`src/rtl/reg_counter_param_if.sv`:
```
// Control strobes and status outputs of the parametrised counting register.
interface reg_counter_param_if #(
  parameter int unsigned WIDTH = 16,
  parameter int unsigned LENW  = 8
);
  logic             clear;
  logic             write_en;
  logic [WIDTH-1:0] datain;
  logic             inc;
  logic             dec;
  logic             burst_start;
  logic [LENW-1:0]  burst_len;
  logic [WIDTH-1:0] dataout;
  logic             at_zero;
  logic             at_limit;
  logic             wrap_evt;
  logic             busy;
  logic             done;

  modport master (
    output clear, write_en, datain, inc, dec, burst_start, burst_len,
    input  dataout, at_zero, at_limit, wrap_evt, busy, done
  );

  modport slave (
    input  clear, write_en, datain, inc, dec, burst_start, burst_len,
    output dataout, at_zero, at_limit, wrap_evt, busy, done
  );
endinterface

```
`src/rtl/reg_counter_param.sv`:
```
// Counting register with bounded range (wrap or saturate), inc/dec, load and
// an autonomous burst-increment mode.
module reg_counter_param #(
  parameter int unsigned      WIDTH    = 16,
  parameter int unsigned      STEP     = 1,
  parameter logic [WIDTH-1:0] LIMIT    = '1,
  parameter bit               SATURATE = 1'b0,
  parameter int unsigned      LENW     = 8
) (
  input logic clk,
  input logic reset,
  reg_counter_param_if.slave bus
);

  typedef enum logic { IDLE, RUN } state_t;

  localparam logic [WIDTH:0] STEP_E = (WIDTH+1)'(STEP);
  localparam logic [WIDTH:0] MOD_E  = {1'b0, LIMIT} + (WIDTH+1)'(1);

  state_t           state_q, state_d;
  logic [WIDTH-1:0] cnt_q, cnt_d;
  logic [LENW-1:0]  rem_q, rem_d;
  logic             wrap_q, wrap_d;
  logic             busy_q, busy_d;
  logic             done_q, done_d;

  logic [WIDTH:0]   sum;
  logic [WIDTH-1:0] inc_val, dec_val;
  logic             inc_ovf, dec_unf;

  // Wrapped results are exact modulo 2**WIDTH since they are always <= LIMIT.
  always_comb begin
    sum     = {1'b0, cnt_q} + STEP_E;
    inc_ovf = (sum > {1'b0, LIMIT});
    inc_val = sum[WIDTH-1:0];
    if (inc_ovf) inc_val = SATURATE ? LIMIT : (sum[WIDTH-1:0] - MOD_E[WIDTH-1:0]);

    dec_unf = ({1'b0, cnt_q} < STEP_E);
    dec_val = cnt_q - STEP_E[WIDTH-1:0];
    if (dec_unf) dec_val = SATURATE ? '0 : (cnt_q + MOD_E[WIDTH-1:0] - STEP_E[WIDTH-1:0]);
  end

  always_comb begin
    state_d = state_q;
    cnt_d   = cnt_q;
    rem_d   = rem_q;
    wrap_d  = 1'b0;
    done_d  = 1'b0;
    unique case (state_q)
      IDLE: begin
        if (bus.clear) begin
          cnt_d = '0;
        end else if (bus.write_en) begin
          if (bus.datain > LIMIT) begin
            cnt_d  = LIMIT;
            wrap_d = 1'b1;
          end else begin
            cnt_d = bus.datain;
          end
        end else if (bus.burst_start && (bus.burst_len != '0)) begin
          rem_d   = bus.burst_len;
          state_d = RUN;
        end else if (bus.inc && bus.dec) begin
          cnt_d = cnt_q;
        end else if (bus.inc) begin
          cnt_d  = inc_val;
          wrap_d = inc_ovf;
        end else if (bus.dec) begin
          cnt_d  = dec_val;
          wrap_d = dec_unf;
        end
      end
      RUN: begin
        if (bus.clear) begin
          cnt_d   = '0;
          rem_d   = '0;
          state_d = IDLE;
        end else begin
          cnt_d  = inc_val;
          wrap_d = inc_ovf;
          rem_d  = rem_q - LENW'(1);
          if (rem_q == LENW'(1)) begin
            state_d = IDLE;
            done_d  = 1'b1;
          end
        end
      end
      default: state_d = IDLE;
    endcase
    busy_d = (state_d == RUN);
  end

  always_ff @(posedge clk) begin
    if (reset) begin
      state_q <= IDLE;
      cnt_q   <= '0;
      rem_q   <= '0;
      wrap_q  <= 1'b0;
      busy_q  <= 1'b0;
      done_q  <= 1'b0;
    end else begin
      state_q <= state_d;
      cnt_q   <= cnt_d;
      rem_q   <= rem_d;
      wrap_q  <= wrap_d;
      busy_q  <= busy_d;
      done_q  <= done_d;
    end
  end

  assign bus.dataout  = cnt_q;
  assign bus.at_zero  = (cnt_q == '0);
  assign bus.at_limit = (cnt_q == LIMIT);
  assign bus.wrap_evt = wrap_q;
  assign bus.busy     = busy_q;
  assign bus.done     = done_q;

endmodule

```
`src/flat_wrapper.sv`:
```
// flat-port wrapper written by rule: the top's interface ports become plain ports
module reg_counter_param_flat 
#(
  parameter int unsigned      WIDTH    = 16,
  parameter int unsigned      STEP     = 1,
  parameter logic [WIDTH-1:0] LIMIT    = '1,
  parameter bit               SATURATE = 1'b0,
  parameter int unsigned      LENW     = 8
)
  (clk, reset, bus_clear, bus_write_en, bus_datain, bus_inc, bus_dec, bus_burst_start, bus_burst_len, bus_dataout, bus_at_zero, bus_at_limit, bus_wrap_evt, bus_busy, bus_done);
  reg_counter_param_if #(.WIDTH(WIDTH), .LENW(LENW)) bus_i ();
  input logic clk;
  input logic reset;
  input wire logic [$bits(bus_i.clear)-1:0] bus_clear;
  input wire logic [$bits(bus_i.write_en)-1:0] bus_write_en;
  input wire logic [$bits(bus_i.datain)-1:0] bus_datain;
  input wire logic [$bits(bus_i.inc)-1:0] bus_inc;
  input wire logic [$bits(bus_i.dec)-1:0] bus_dec;
  input wire logic [$bits(bus_i.burst_start)-1:0] bus_burst_start;
  input wire logic [$bits(bus_i.burst_len)-1:0] bus_burst_len;
  output wire logic [$bits(bus_i.dataout)-1:0] bus_dataout;
  output wire logic [$bits(bus_i.at_zero)-1:0] bus_at_zero;
  output wire logic [$bits(bus_i.at_limit)-1:0] bus_at_limit;
  output wire logic [$bits(bus_i.wrap_evt)-1:0] bus_wrap_evt;
  output wire logic [$bits(bus_i.busy)-1:0] bus_busy;
  output wire logic [$bits(bus_i.done)-1:0] bus_done;
  assign bus_i.clear = bus_clear;
  assign bus_i.write_en = bus_write_en;
  assign bus_i.datain = bus_datain;
  assign bus_i.inc = bus_inc;
  assign bus_i.dec = bus_dec;
  assign bus_i.burst_start = bus_burst_start;
  assign bus_i.burst_len = bus_burst_len;
  assign bus_dataout = bus_i.dataout;
  assign bus_at_zero = bus_i.at_zero;
  assign bus_at_limit = bus_i.at_limit;
  assign bus_wrap_evt = bus_i.wrap_evt;
  assign bus_busy = bus_i.busy;
  assign bus_done = bus_i.done;
  reg_counter_param #(.WIDTH(WIDTH), .STEP(STEP), .LIMIT(LIMIT), .SATURATE(SATURATE), .LENW(LENW)) u_core (.clk(clk), .reset(reset), .bus(bus_i));
endmodule
```
`config.mk`:
```
export PLATFORM = asap7
export DESIGN_NAME = reg_counter_param_flat
export DESIGN_NICKNAME = d
export VERILOG_FILES = /design/src/rtl/reg_counter_param_if.sv /design/src/rtl/reg_counter_param.sv /design/src/flat_wrapper.sv
export SDC_FILE = /design/constraint.sdc
export NUM_CORES = 1
export LEC_CHECK = 0
export BUFFER_PORTS_ARGS = -buffer_cell BUFx2_ASAP7_75t_R
export CORE_MARGIN = 2.5
export CORE_UTILIZATION = 49
export CORNER = TC
export CTS_CLUSTER_DIAMETER = 25
export DETAILED_ROUTE_END_ITERATION = 16
export PLACE_DENSITY = 0.79
export SLEW_MARGIN = 40
export SYNTH_ARGS = -nofsm -noshare
export SYNTH_HDL_FRONTEND = slang
export SYNTH_SLANG_ARGS = --single-unit
```
`constraint.sdc`:
```
# times in ps, capacitances in fF
create_clock -name clk -period 860 [get_ports clk]
set_clock_uncertainty 5 [all_clocks]
set_input_delay 43 -clock clk [delete_from_list [all_inputs] [get_ports clk]]
set_output_delay 43 -clock clk [all_outputs]
set_load 3 [all_outputs]
```
==> metrics.md, run 1 <==
| Metric | Value |
|---|---|
| RSZ-0062 raised after global routing | no |
| LEAKAGE | around 36 nW |
| Final hold violations | 0 |
| Xor/xnor share of the synthesized area | 8.36% |
| Avg Synthesized Cell Area | ~0.12 um^2 |
| Die Area | 192 um^2 |
| Layout cell share with drive strength beyond 1 | around two fifths |
| M3 wire len | 472 um |
| Rows | 32 |
| WS Path Type | flip-flop to primary output |
| Mapped Cells | 327 |
| Final worst-path cycle share | 51.6% |
| Maximum VDD drop | around 0.00084 V |
| Post-DP HPWL | 711 um |
| DR vias/cell | 7.75 |
| #FFs+latches synth | 27 |
| Compound-Gate Fraction of Synth Area | 31.9% |
| Adder-Cell Fraction of Synth Area | 0% |
| Status | completed |
| Dpl ws | 464 ps |
| N_diodes | 0 |
| Die Y | 13.9 um |
| Share of the yosys chip area belonging to registers | 20.5% |
| Post-Syn Nets | approximately 360 |
| Clock sinks | 27 |
| Finished Cell Area | between 40 and 50 um^2 |
| Finished Core Util | 54.7% |
| Post-CTS Setup Bufs | 0 |
| Vias in the first global route | roughly 2.9k |
| Worst slew pin tran | 174 ps |
| Die Wd | 13.9 um |
| Max_cap viols | 0 |
| WP data required | about 810 ps |
| Post-Synthesis Cell Area | 38.4 um^2 |
| Rel. slew slack | a little under half |
| GRT overflow | 0 |
| CTS tree | built |
| Dpl cell area | just over 40 um^2 |
| Largest net degree at the start of global routing | 25 |
| Combinational family with the most area after synthesis | compound AO/OA/AOI/OAI gates |
| DR WL M4 | around 130 um |
| Worst-Skew Late Latency | ~54 ps |
| CTS resizes | 0 |
| Final Worst Setup Slack | 416 ps |
| Min Tclk post-route | about 440 ps |
| Critical path arrival | 396 ps |
| Initial core utilization | 50.5% |
| Clk slew on worst S/H paths | 50 ps |
| Drt pass-1 iters | 4 |
| DRC violations left | 0 |
| Initial DRC count | about 110 |
| Top Layer Used | M5 |
| Crit start category | flip-flop |
| Largest fanout on the critical path | 10 |
| Clk buf depth | 2 |
| Highest clock rate | 2250 MHz |
| Vias | ~3.3k |
| Final net count | ~390 |
| Antenna viol nets, final | 0 |
| Slew Viols, Final | 0 |
| Global-route wire length before repair | 1450 um |
| Number of setup violations in the final report | 0 |
| Power Density | 2640 nW/um^2 |
| Depth of the CTS H-tree | 1 |
| CTS Root Cell | BUFx2 |
| Crit. End Element | primary output |
| Synth warn | 1 |
| Total core area | 76.0 um^2 |
| Post-synth cell types | 40 |
| Routed WL | ~960 um |
| Final TNS setup | 0 ps |
| PortBufs | 51 |
| Post-DR wirelength/cell | ~2.3 um |
| Num CTS Buffers | 3 |
| M2 wire length | 331 um |
| GP Congestion | just under 0.6 |
| Io pins | 52 |
| Hold Crit Depth | 2 |
| Reg2reg path depth | 6 |
| GRT Total Usage | 5.70% |
| Class of the worst hold path | input port to flip-flop |
| Post-synthesis simple-gate area fraction | roughly 27% |
| Power, Total | ~110 uW |
| Layout Area Growth over Synthesis | 8.36% |
| Hold-fix buffers, CTS | 0 |
==> metrics by stage <==
step           cells  hold slack, ps
2_1_floorplan    327            55.8
3_3_place_gp     414            64.4
3_5_place_dp     414            64.8
4_1_cts          418            5.32
5_1_grt          420            2.91
6_report         420            4.91
==> sequential cells by signal, indices dropped and copies added (netlist names) <==
name	flops
u_core.bus.wrap_evt	1
u_core.state_q	1
u_core.bus.done	1
u_core.rem_q	8
u_core.bus.dataout	16
==> synthesized netlist by cell type <==
library cell  number  share of area, %
AO21x1            28               6.4
AO32x1             9               2.7
OA211x2           13               3.9
OA33x2             2              0.76
AOI211x1           2              0.91
OAI21x1           12               3.6
XOR2x2             2              0.84
AND4x1            11               2.9
OR2x2              7               1.6
AND2x2            12               2.7
INVx1             32               3.6
AND3x1            20               4.6
AOI21x1            5               1.5
OR5x1              2              0.61
XNOR2x2           18               7.5
AO31x2             2               1.2
OA21x2            20               5.3
OA22x2             1              0.38
OR3x1             11               2.5
BUFx2             12               2.3
OR4x2              3              0.91
AO33x2             3               1.1
OR2x4              3              0.91
NAND2x1           13               3.0
AND5x1             4               1.2
BUFx3              4              0.91
BUFx4f             3              0.91
BUFx8              6               2.7
OAI22x1            1              0.38
OR4x1              5               1.3
AOI221x1           1              0.53
AO22x1             1              0.34
BUFx6f             3               1.1
NOR2x1            17               3.9
OR5x2              1              0.34
INVx2              1              0.15
NAND3x1            1              0.42
DFFHQNx1          27                21
AO221x1            7               2.7
AND4x2             2              0.61
==> layout by cell type, fill, tap and decap left out, types with 11 or more instances in the layout <==
cell type	synthesis	final
NAND2x1	13	13
AND2x2	12	12
XNOR2x2	18	18
BUFx2	12	54
OR3x1	11	11
OAI21x1	12	12
NOR2x1	17	17
DFFHQNx1	27	27
OA21x2	20	20
AND4x1	11	11
INVx1	32	32
AND3x1	20	20
AO21x1	28	28
OA211x2	13	13
==> routing by layer <==
metal  global-route usage [%]  vias to the layer above
M1                          -                     1248
M2                       12.1                     1716
M3                       11.6                      261
M4                       2.54                       31
M5                       1.35                        0
M6                          0                        0
M7                          0                        -
==> power by group <==
part | internal, mW | leakage (nW) | total (mW) | switching (mW)
combinational | 0.0234 | 29.2 | 0.0441 | 0.0207
sequential | 0.0401 | 6.03 | 0.0447 | 0.00460
clock | 0.00852 | 0.512 | 0.0209 | 0.0124
total | 0.0720 | 35.7 | 0.110 | 0.0377
==> cell type report <==
cell class | instances | area [um^2]
repair buffers | 53 | 3.98
flip-flops and latches | 27 | 7.87
multi-input cells | 239 | 26.0
fillers | 414 | 34.5
inverters | 33 | 1.46
well taps | 64 | 1.87
clock buffers | 4 | 0.423
==> worst max-delay path, stage by stage (launching register included) <==
cell	delay, ps
DFFHQNx1	91
OR4x1	76
OR4x2	68
OR4x1	55
NOR2x1	21
BUFx2	28
==> final timing paths <==
check | slack (ps) | start | end
min | 5 | reset | u_core.rem_q[7]$_SDFFE_PP0P_
max reg2reg | 457 | u_core.state_q$_SDFF_PP0_ | u_core.bus.dataout[11]$_SDFFE_PP0P_
max | 416 | u_core.bus.dataout[0]$_SDFFE_PP0P_ | bus_at_limit
min reg2reg | 65 | u_core.rem_q[7]$_SDFFE_PP0P_ | u_core.rem_q[7]$_SDFFE_PP0P_
==> logic make-up (layout without fill, tap and decap cells) <==
logic type | after synthesis | in the layout
simple gates | 112 | 112
flops | 27 | 27
compound gates | 107 | 107
xor+xnor | 20 | 20
buf+inv | 61 | 90
Note: power is estimated with default switching activity, not from simulation.
==> run 2, diff against run 1 <==
--- a/config.mk
+++ b/config.mk
@@ -5,6 +5,7 @@
 export SDC_FILE = /design/constraint.sdc
 export NUM_CORES = 1
 export LEC_CHECK = 0
+export ABC_AREA = 1
 export BUFFER_PORTS_ARGS = -buffer_cell BUFx2_ASAP7_75t_R
 export CORE_MARGIN = 2.5
 export CORE_UTILIZATION = 49
==> constraint.sdc (replaced) <==
# times in ps, capacitances in fF
create_clock -name clk -period 440 [get_ports clk]
set_clock_uncertainty 5 [all_clocks]
set_input_delay 22 -clock clk [delete_from_list [all_inputs] [get_ports clk]]
set_output_delay 22 -clock clk [all_outputs]
set_load 3 [all_outputs]
==> run 2 against run 1 <==
- global-route usage is 0.091 points lower
- routed wire length is 1.5% lower
- sequential power is 98% higher
- clock power grew 69%
- area after synthesis grew 9.2%
- sequential share of layout area fell by 2.7 points
- critical endpoint unchanged
==> metrics.md, run 2 <==
| Metric | Value |
|---|---|
| Routed WL | about 950 um |
| Status | completed |
| Mapped Cells | roughly 360 |
| GRT Total Usage | roughly 5.6% |
| Hold Crit Depth | 5 |
| Io pins | 52 |
| CTS tree | built |
| Rows | 33 |
| Largest cells by area after synthesis | DFFHQNx1 (19%), OAI21x1 (13%), AOI21x1 (8.6%), OA21x2 (6.8%), NOR2x1 (6.7%) |
| Post-synth cell types | 33 |
| Post-DR wirelength/cell | 1.91 um |
| Critical path arrival | 327 ps |
| Dpl ws | 121 ps |
| Worst slew pin tran | ~150 ps |
| Reg2reg path depth | 6 |
| Post-Syn Nets | 393 |
| Hold Slack | 2.37 ps |
| FFs w/ async S/R, synth | 0% |
| Commonest non-fill, non-tap cell in the layout | BUFx2 |
| Final hold violations | 0 |
| Initial DRC count | about 70 |
| Largest net degree at the start of global routing | 20 |
| Die Y | between 10 and 15 um |
| N_diodes | 0 |
| Comb power frac | 47.5% |
| Drt pass-1 iters | 2 |
| Final net count | approximately 460 |
| Final Worst Setup Slack | 85.8 ps |
| Die Area | 203 um^2 |
| Post-Synthesis Cell Area | about 42 um^2 |
| CTS Root Cell | BUFx2 |
| Worst flop-to-flop path startpoint | u_core.state_q$_SDFF_PP0_ |
| Final worst-path cycle share | 80.5% |
| Slew Viols, Final | 0 |
| Synth top cells by count | OAI21x1 (48), INVx1 (33), NOR2x1 (32) |
| Pint | 136 uW |
| Max_cap viols | 0 |
| Clk pwr share | 15.0% |
| Crit. End Element | primary output |
| WP data required | 413 ps |
| HP Start | bus_dec |
| Layout cell share with drive strength beyond 1 | 39.8% |
| Power, Total | 236 uW |
| Synth warn | 1 |
| Most frequent cells in the layout | BUFx2 (81), OAI21x1 (48), INVx1 (33) |
| Class of the worst hold path | input port to flip-flop |
| Layout Area Growth over Synthesis | 15.9% |
| Min-Delay Endpoint | u_core.bus.wrap_evt$_SDFF_PP0_ |
| Flop pwr share | 37.5% |
| GRT overflow | 0 |
| Dominant synthesized flop cell | DFFHQNx1 |
| #FFs+latches synth | 27 |
| WS Path Type | flip-flop to primary output |
| Reg2Reg Capture Point | u_core.bus.dataout[2]$_SDFFE_PP0P_ |
| Final TNS setup | 0 ps |
| Synth top area share | 18.8% |
| RSZ-0062 raised after global routing | no |
| Highest clock rate | 2820 MHz |
| Crit start category | flip-flop |
| CTS resizes | 0 |
| Maximum VDD drop | 0.00145 V |
| Number of setup violations in the final report | 0 |
| Clk slew on worst S/H paths | 55 ps |
| Yosys top cell by area | DFFHQNx1 |
| Min Tclk post-route | 354 ps |
| GP Congestion | approximately 0.57 |
| Global-route wire length before repair | 1550 um |
| Avg Synthesized Cell Area | between 0.1 and 0.15 um^2 |
| Power Density | 4860 nW/um^2 |
| Vias | 3261 |
| Worst-Skew Late Latency | 57 ps |
| Flip-flop count of the largest register after layout | 16 |
| Share of the yosys chip area belonging to registers | 18.8% |
| PortBufs | just over 50 |
| FF-to-FF setup slack | 117 ps |
| Post-DP HPWL | between 700 and 800 um |
| DRC violations left | 0 |
| Die Wd | 14.3 um |
| Largest fanout on the critical path | 6 |
| Rel. slew slack | 53.6% |
| NetSw | 99.7 uW |
| Antenna viol nets, final | 0 |
| DR vias/cell | 6.57 |
| Top-count cell post-synth | OAI21x1 |
| LEAKAGE | 38.6 nW |
| Total core area | roughly 82 um^2 |
| Depth of the CTS H-tree | 1 |
| Clock sinks | 27 |
| Num CTS Buffers | 3 |
| Net Sw Frac | 42.2% |
| Vias in the first global route | ~3.1k |
| Initial core utilization | about half |
| Clk buf depth | 2 |
run 2: cell types whose count changed after synthesis, moves of 7 or more:
cell / before / now
AND3x1: 20 / 11
AND4x1: 11 / 0
AO21x1: 28 / 20
AO32x1: 9 / 1
AOI21x1: 5 / 31
NAND2x1: 13 / 30
NOR2x1: 17 / 32
NOR2x2: 0 / 7
OA211x2: 13 / 0
OA21x2: 20 / 28
OAI21x1: 12 / 48
XNOR2x2: 18 / 1
XOR2x2: 2 / 13
run 2: what timing repair did:
action / 4_1_cts / 5_1_grt
endpoints found under the hold margin: 24 / 0
setup buffers: 0 / 0
hold buffers: 27 / 0
run 2: metrics by stage:
stage                     cells  utilization, %  instance area, um^2
after floorplan             362               -                 41.9
after global placement      463            56.2                 46.0
after detailed placement    465            56.6                 46.3
after CTS                   496            59.4                 48.6
after global routing        496            59.4                 48.6
final                       496            59.4                 48.6
run 2: power groups by stage:
stage | Combinational (mW) | Sequential (mW) | Clock (mW)
finish | 0.112 | 0.0885 | 0.0354
global placement | 0.107 | 0.0917 | 0
global route | 0.118 | 0.0892 | 0.0375
CTS | 0.113 | 0.0885 | 0.0357
floorplan | 0.0948 | 0.0895 | 0
detailed placement | 0.109 | 0.0918 | 0
run 2: how the worst max path moves through the flow:
stage                                          end                          startpoint  depth (start not counted)  slack (ps)
2_1_floorplan  u_core.bus.dataout[14]$_SDFFE_PP0P_  u_core.bus.dataout[0]$_SDFFE_PP0P_                          8         157
3_3_place_gp    u_core.bus.dataout[0]$_SDFFE_PP0P_                             bus_inc                          8          92
3_5_place_dp    u_core.bus.dataout[2]$_SDFFE_PP0P_           u_core.state_q$_SDFF_PP0_                          6         121
4_1_cts                               bus_at_limit  u_core.bus.dataout[1]$_SDFFE_PP0P_                          6          87
5_1_grt                               bus_at_limit  u_core.bus.dataout[1]$_SDFFE_PP0P_                          6          72
6_report                              bus_at_limit  u_core.bus.dataout[1]$_SDFFE_PP0P_                          6          86
run 2: layout make-up:
class,count,area (um^2)
clock buffer,3,0.219
clock inverter,1,0.117
fill,466,33.2
inverter,42,2.01
multi-input combinational,275,30.3
sequential,27,7.87
tap,66,1.92
timing repair buffer,82,6.15
run 2: critical path: stages (launching register included):
cell      delay (ps)
DFFHQNx1          94
NOR3x2            46
NAND2x2           35
NOR2x2            20
NAND2x2           27
NOR2x2            17
BUFx2             27
run 2: logic make-up after synthesis:
family,Yosys count,share of synthesized area [%]
flip-flops,27,18.8
XOR/XNOR,14,5.35
buffers and inverters,60,9.01
AO/OA/AOI/OAI,136,35.9
AND/OR/NAND/NOR,125,30.9
run 2: per-layer routing:
| metal | share of wire, % | wire length [um] | track usage (%) | vias to the layer above |
|---|---|---|---|---|
| M7 | 0 | 0 | 0 | - |
| M5 | 3.4 | 32 | 1.60 | 0 |
| M6 | 0 | 0 | 0 | 0 |
| M2 | 39 | 373 | 12.9 | 1729 |
| M1 | - | - | - | 1342 |
| M4 | 9.5 | 90 | 1.84 | 26 |
| M3 | 47 | 449 | 10.8 | 164 |
==> run 3, diff against run 2 <==
--- a/config.mk
+++ b/config.mk
@@ -12,7 +12,7 @@
 export CORNER = TC
 export CTS_CLUSTER_DIAMETER = 25
 export DETAILED_ROUTE_END_ITERATION = 16
-export PLACE_DENSITY = 0.79
+export PLACE_DENSITY = 0.82
 export SLEW_MARGIN = 40
 export SYNTH_ARGS = -nofsm -noshare
 export SYNTH_HDL_FRONTEND = slang
==> constraint.sdc (replaced) <==
# times in ps, capacitances in fF
create_clock -name clk -period 312 [get_ports clk]
set_clock_uncertainty 5 [all_clocks]
set_input_delay 15.6 -clock clk [delete_from_list [all_inputs] [get_ports clk]]
set_output_delay 15.6 -clock clk [all_outputs]
set_load 3 [all_outputs]
==> run 3 against run 2 <==
- critical endpoint unchanged
- utilization grew 4.0 points
- first-iteration DRC count shrank 14%
- non-clock buffer count rose by 33
- final cell count increased by 6.7%
==> metrics.md, run 3 (synthesis gave the netlist of run 2 again) <==
| Metric | Value |
|---|---|
| Min Tclk post-route | about 300 ps |
| DR vias/cell | around 6.7 |
| Power Density | 7280 nW/um^2 |
| Worst-Skew Late Latency | 55 ps |
| Status | completed |
| Total core area | 81.8 um^2 |
| Net Sw Frac | 38.2% |
| Io pins | 52 |
| Drt pass-1 iters | 4 |
| WP data required | 291 ps |
| Final hold violations | 0 |
| Finished Cell Area | 51.8 um^2 |
| Clk slew on worst S/H paths | about 53 ps |
| Initial DRC count | ~60 |
| Initial core utilization | between 50% and 60% |
| Final worst-path cycle share | 97.5% |
| Rel. slew slack | a little over three fifths |
| Depth of the CTS H-tree | 1 |
| Slew Viols, Final | 0 |
| CTS Root Cell | BUFx2 |
| Maximum VDD drop | about 0.0025 V |
| Commonest non-fill, non-tap cell in the layout | BUFx2 |
| Flop pwr share | 32.2% |
| GP Congestion | ~0.56 |
| WS Path Type | flip-flop to primary output |
| Hold Slack | 1.39 ps |
| N_diodes | 0 |
| Final Worst Setup Slack | 7.93 ps |
| Finished Core Util | a little under two thirds |
| Comb power frac | 47.2% |
| Antenna viol nets, final | 0 |
| GRT Total Usage | 6.01% |
| GRT overflow | 0 |
| PortBufs | 51 |
| Crit start category | flip-flop |
| Routed WL | roughly 1000 um |
| Final net count | 495 |
| Clk pwr share | 20.6% |
| LEAKAGE | 43.8 nW |
| Die Y | 14.3 um |
| Flip-flop count of the largest register after layout | 16 |
| Num CTS Buffers | 3 |
| Number of setup violations in the final report | 0 |
| Dpl cell area | roughly 47 um^2 |
| CTS tree | built |
| Max_cap viols | 0 |
| Power, Total | 377 uW |
| Highest clock rate | 3290 MHz |
| Pint | 233 uW |
| Dpl ws | 21.0 ps |
| Rows | 33 |
| Vias | 3565 |
| Die Wd | 14.3 um |
| Die Area | 203 um^2 |
| Layout cell share with drive strength beyond 1 | 45.4% |
| Layout Area Growth over Synthesis | 23.6% |
| NetSw | roughly 140 uW |
| Largest fanout on the critical path | 5 |
| Post-DP HPWL | 762 um |
| Most frequent cells in the layout | BUFx2 (86), OAI21x1 (48), INVx1 (33) |
| Clk buf depth | 2 |
| Worst slew pin tran | about 120 ps |
| Largest net degree at the start of global routing | 20 |
| Critical path arrival | 283 ps |
| Clock sinks | 27 |
| Class of the worst hold path | input port to flip-flop |
| Post-DR wirelength/cell | 1.94 um |
| Vias in the first global route | 3368 |
| Crit. End Element | primary output |
| DRC violations left | 0 |
| Global-route wire length before repair | 1660 um |
run 3: power groups by stage:
| stage | sequential [mW] | clock (mW) | combinational (mW) |
|---|---|---|---|
| after floorplan | 0.126 | 0 | 0.134 |
| after global placement | 0.127 | 0 | 0.155 |
| after detailed placement | 0.128 | 0 | 0.157 |
| after CTS | 0.121 | 0.0780 | 0.171 |
| after global routing | 0.122 | 0.0808 | 0.186 |
| final | 0.122 | 0.0776 | 0.178 |
run 3: stage by stage:
| step | cells | TNS, ps |
|---|---|---|
| 2_1_floorplan | 362 | 0 |
| 3_3_place_gp | 473 | 0 |
| 3_5_place_dp | 473 | 0 |
| 4_1_cts | 521 | 0 |
| 5_1_grt | 529 | -0.565 |
| 6_report | 529 | 0 |
run 3: critical path: stages, from the launching register on:
cell and delay, ps:
DFFHQNx1 73, NOR2x2 18, AND2x2 28, NAND2x2 21
NOR2x2 19, NAND2x2 23, NOR2x2 17, BUFx2 27
run 3: worst paths after layout:
check	startpoint	endpoint	slack [ps]	cells after the start
max	u_core.bus.dataout[3]$_SDFFE_PP0P_	bus_at_limit	8	7
min	bus_clear	u_core.bus.dataout[0]$_SDFFE_PP0P_	1	4
max reg2reg	u_core.bus.dataout[1]$_SDFFE_PP0P_	u_core.bus.dataout[15]$_SDFFE_PP0P_	15	11
min reg2reg	u_core.rem_q[5]$_SDFFE_PP0P_	u_core.rem_q[5]$_SDFFE_PP0P_	71	2
run 3: area by class of cell:
| class | instances | area [um^2] |
|---|---|---|
| inverter | 42 | 2.01 |
| sequential | 27 | 7.93 |
| multi-input combinational | 275 | 30.4 |
| timing repair buffer | 115 | 8.91 |
| tap | 66 | 1.92 |
| fill | 425 | 30.0 |
| clock buffer | 4 | 0.656 |
run 3: metal layers:
layer | wire length, um | track usage (%) | vias up
M7 | 0 | 0 | -
M6 | 0 | 0 | 0
M5 | 29 | 1.47 | 0
M4 | 125 | 2.01 | 27
M3 | 498 | 12.0 | 227
M2 | 371 | 13.5 | 1903
M1 | - | - | 1408
run 3: repair_timing:
item,CTS,global route
gates resized for setup,4,3
endpoints found under the setup margin,2,3
hold buffers,32,1
setup buffers,12,7
endpoints found under the hold margin,24,1
pin swaps,1,4
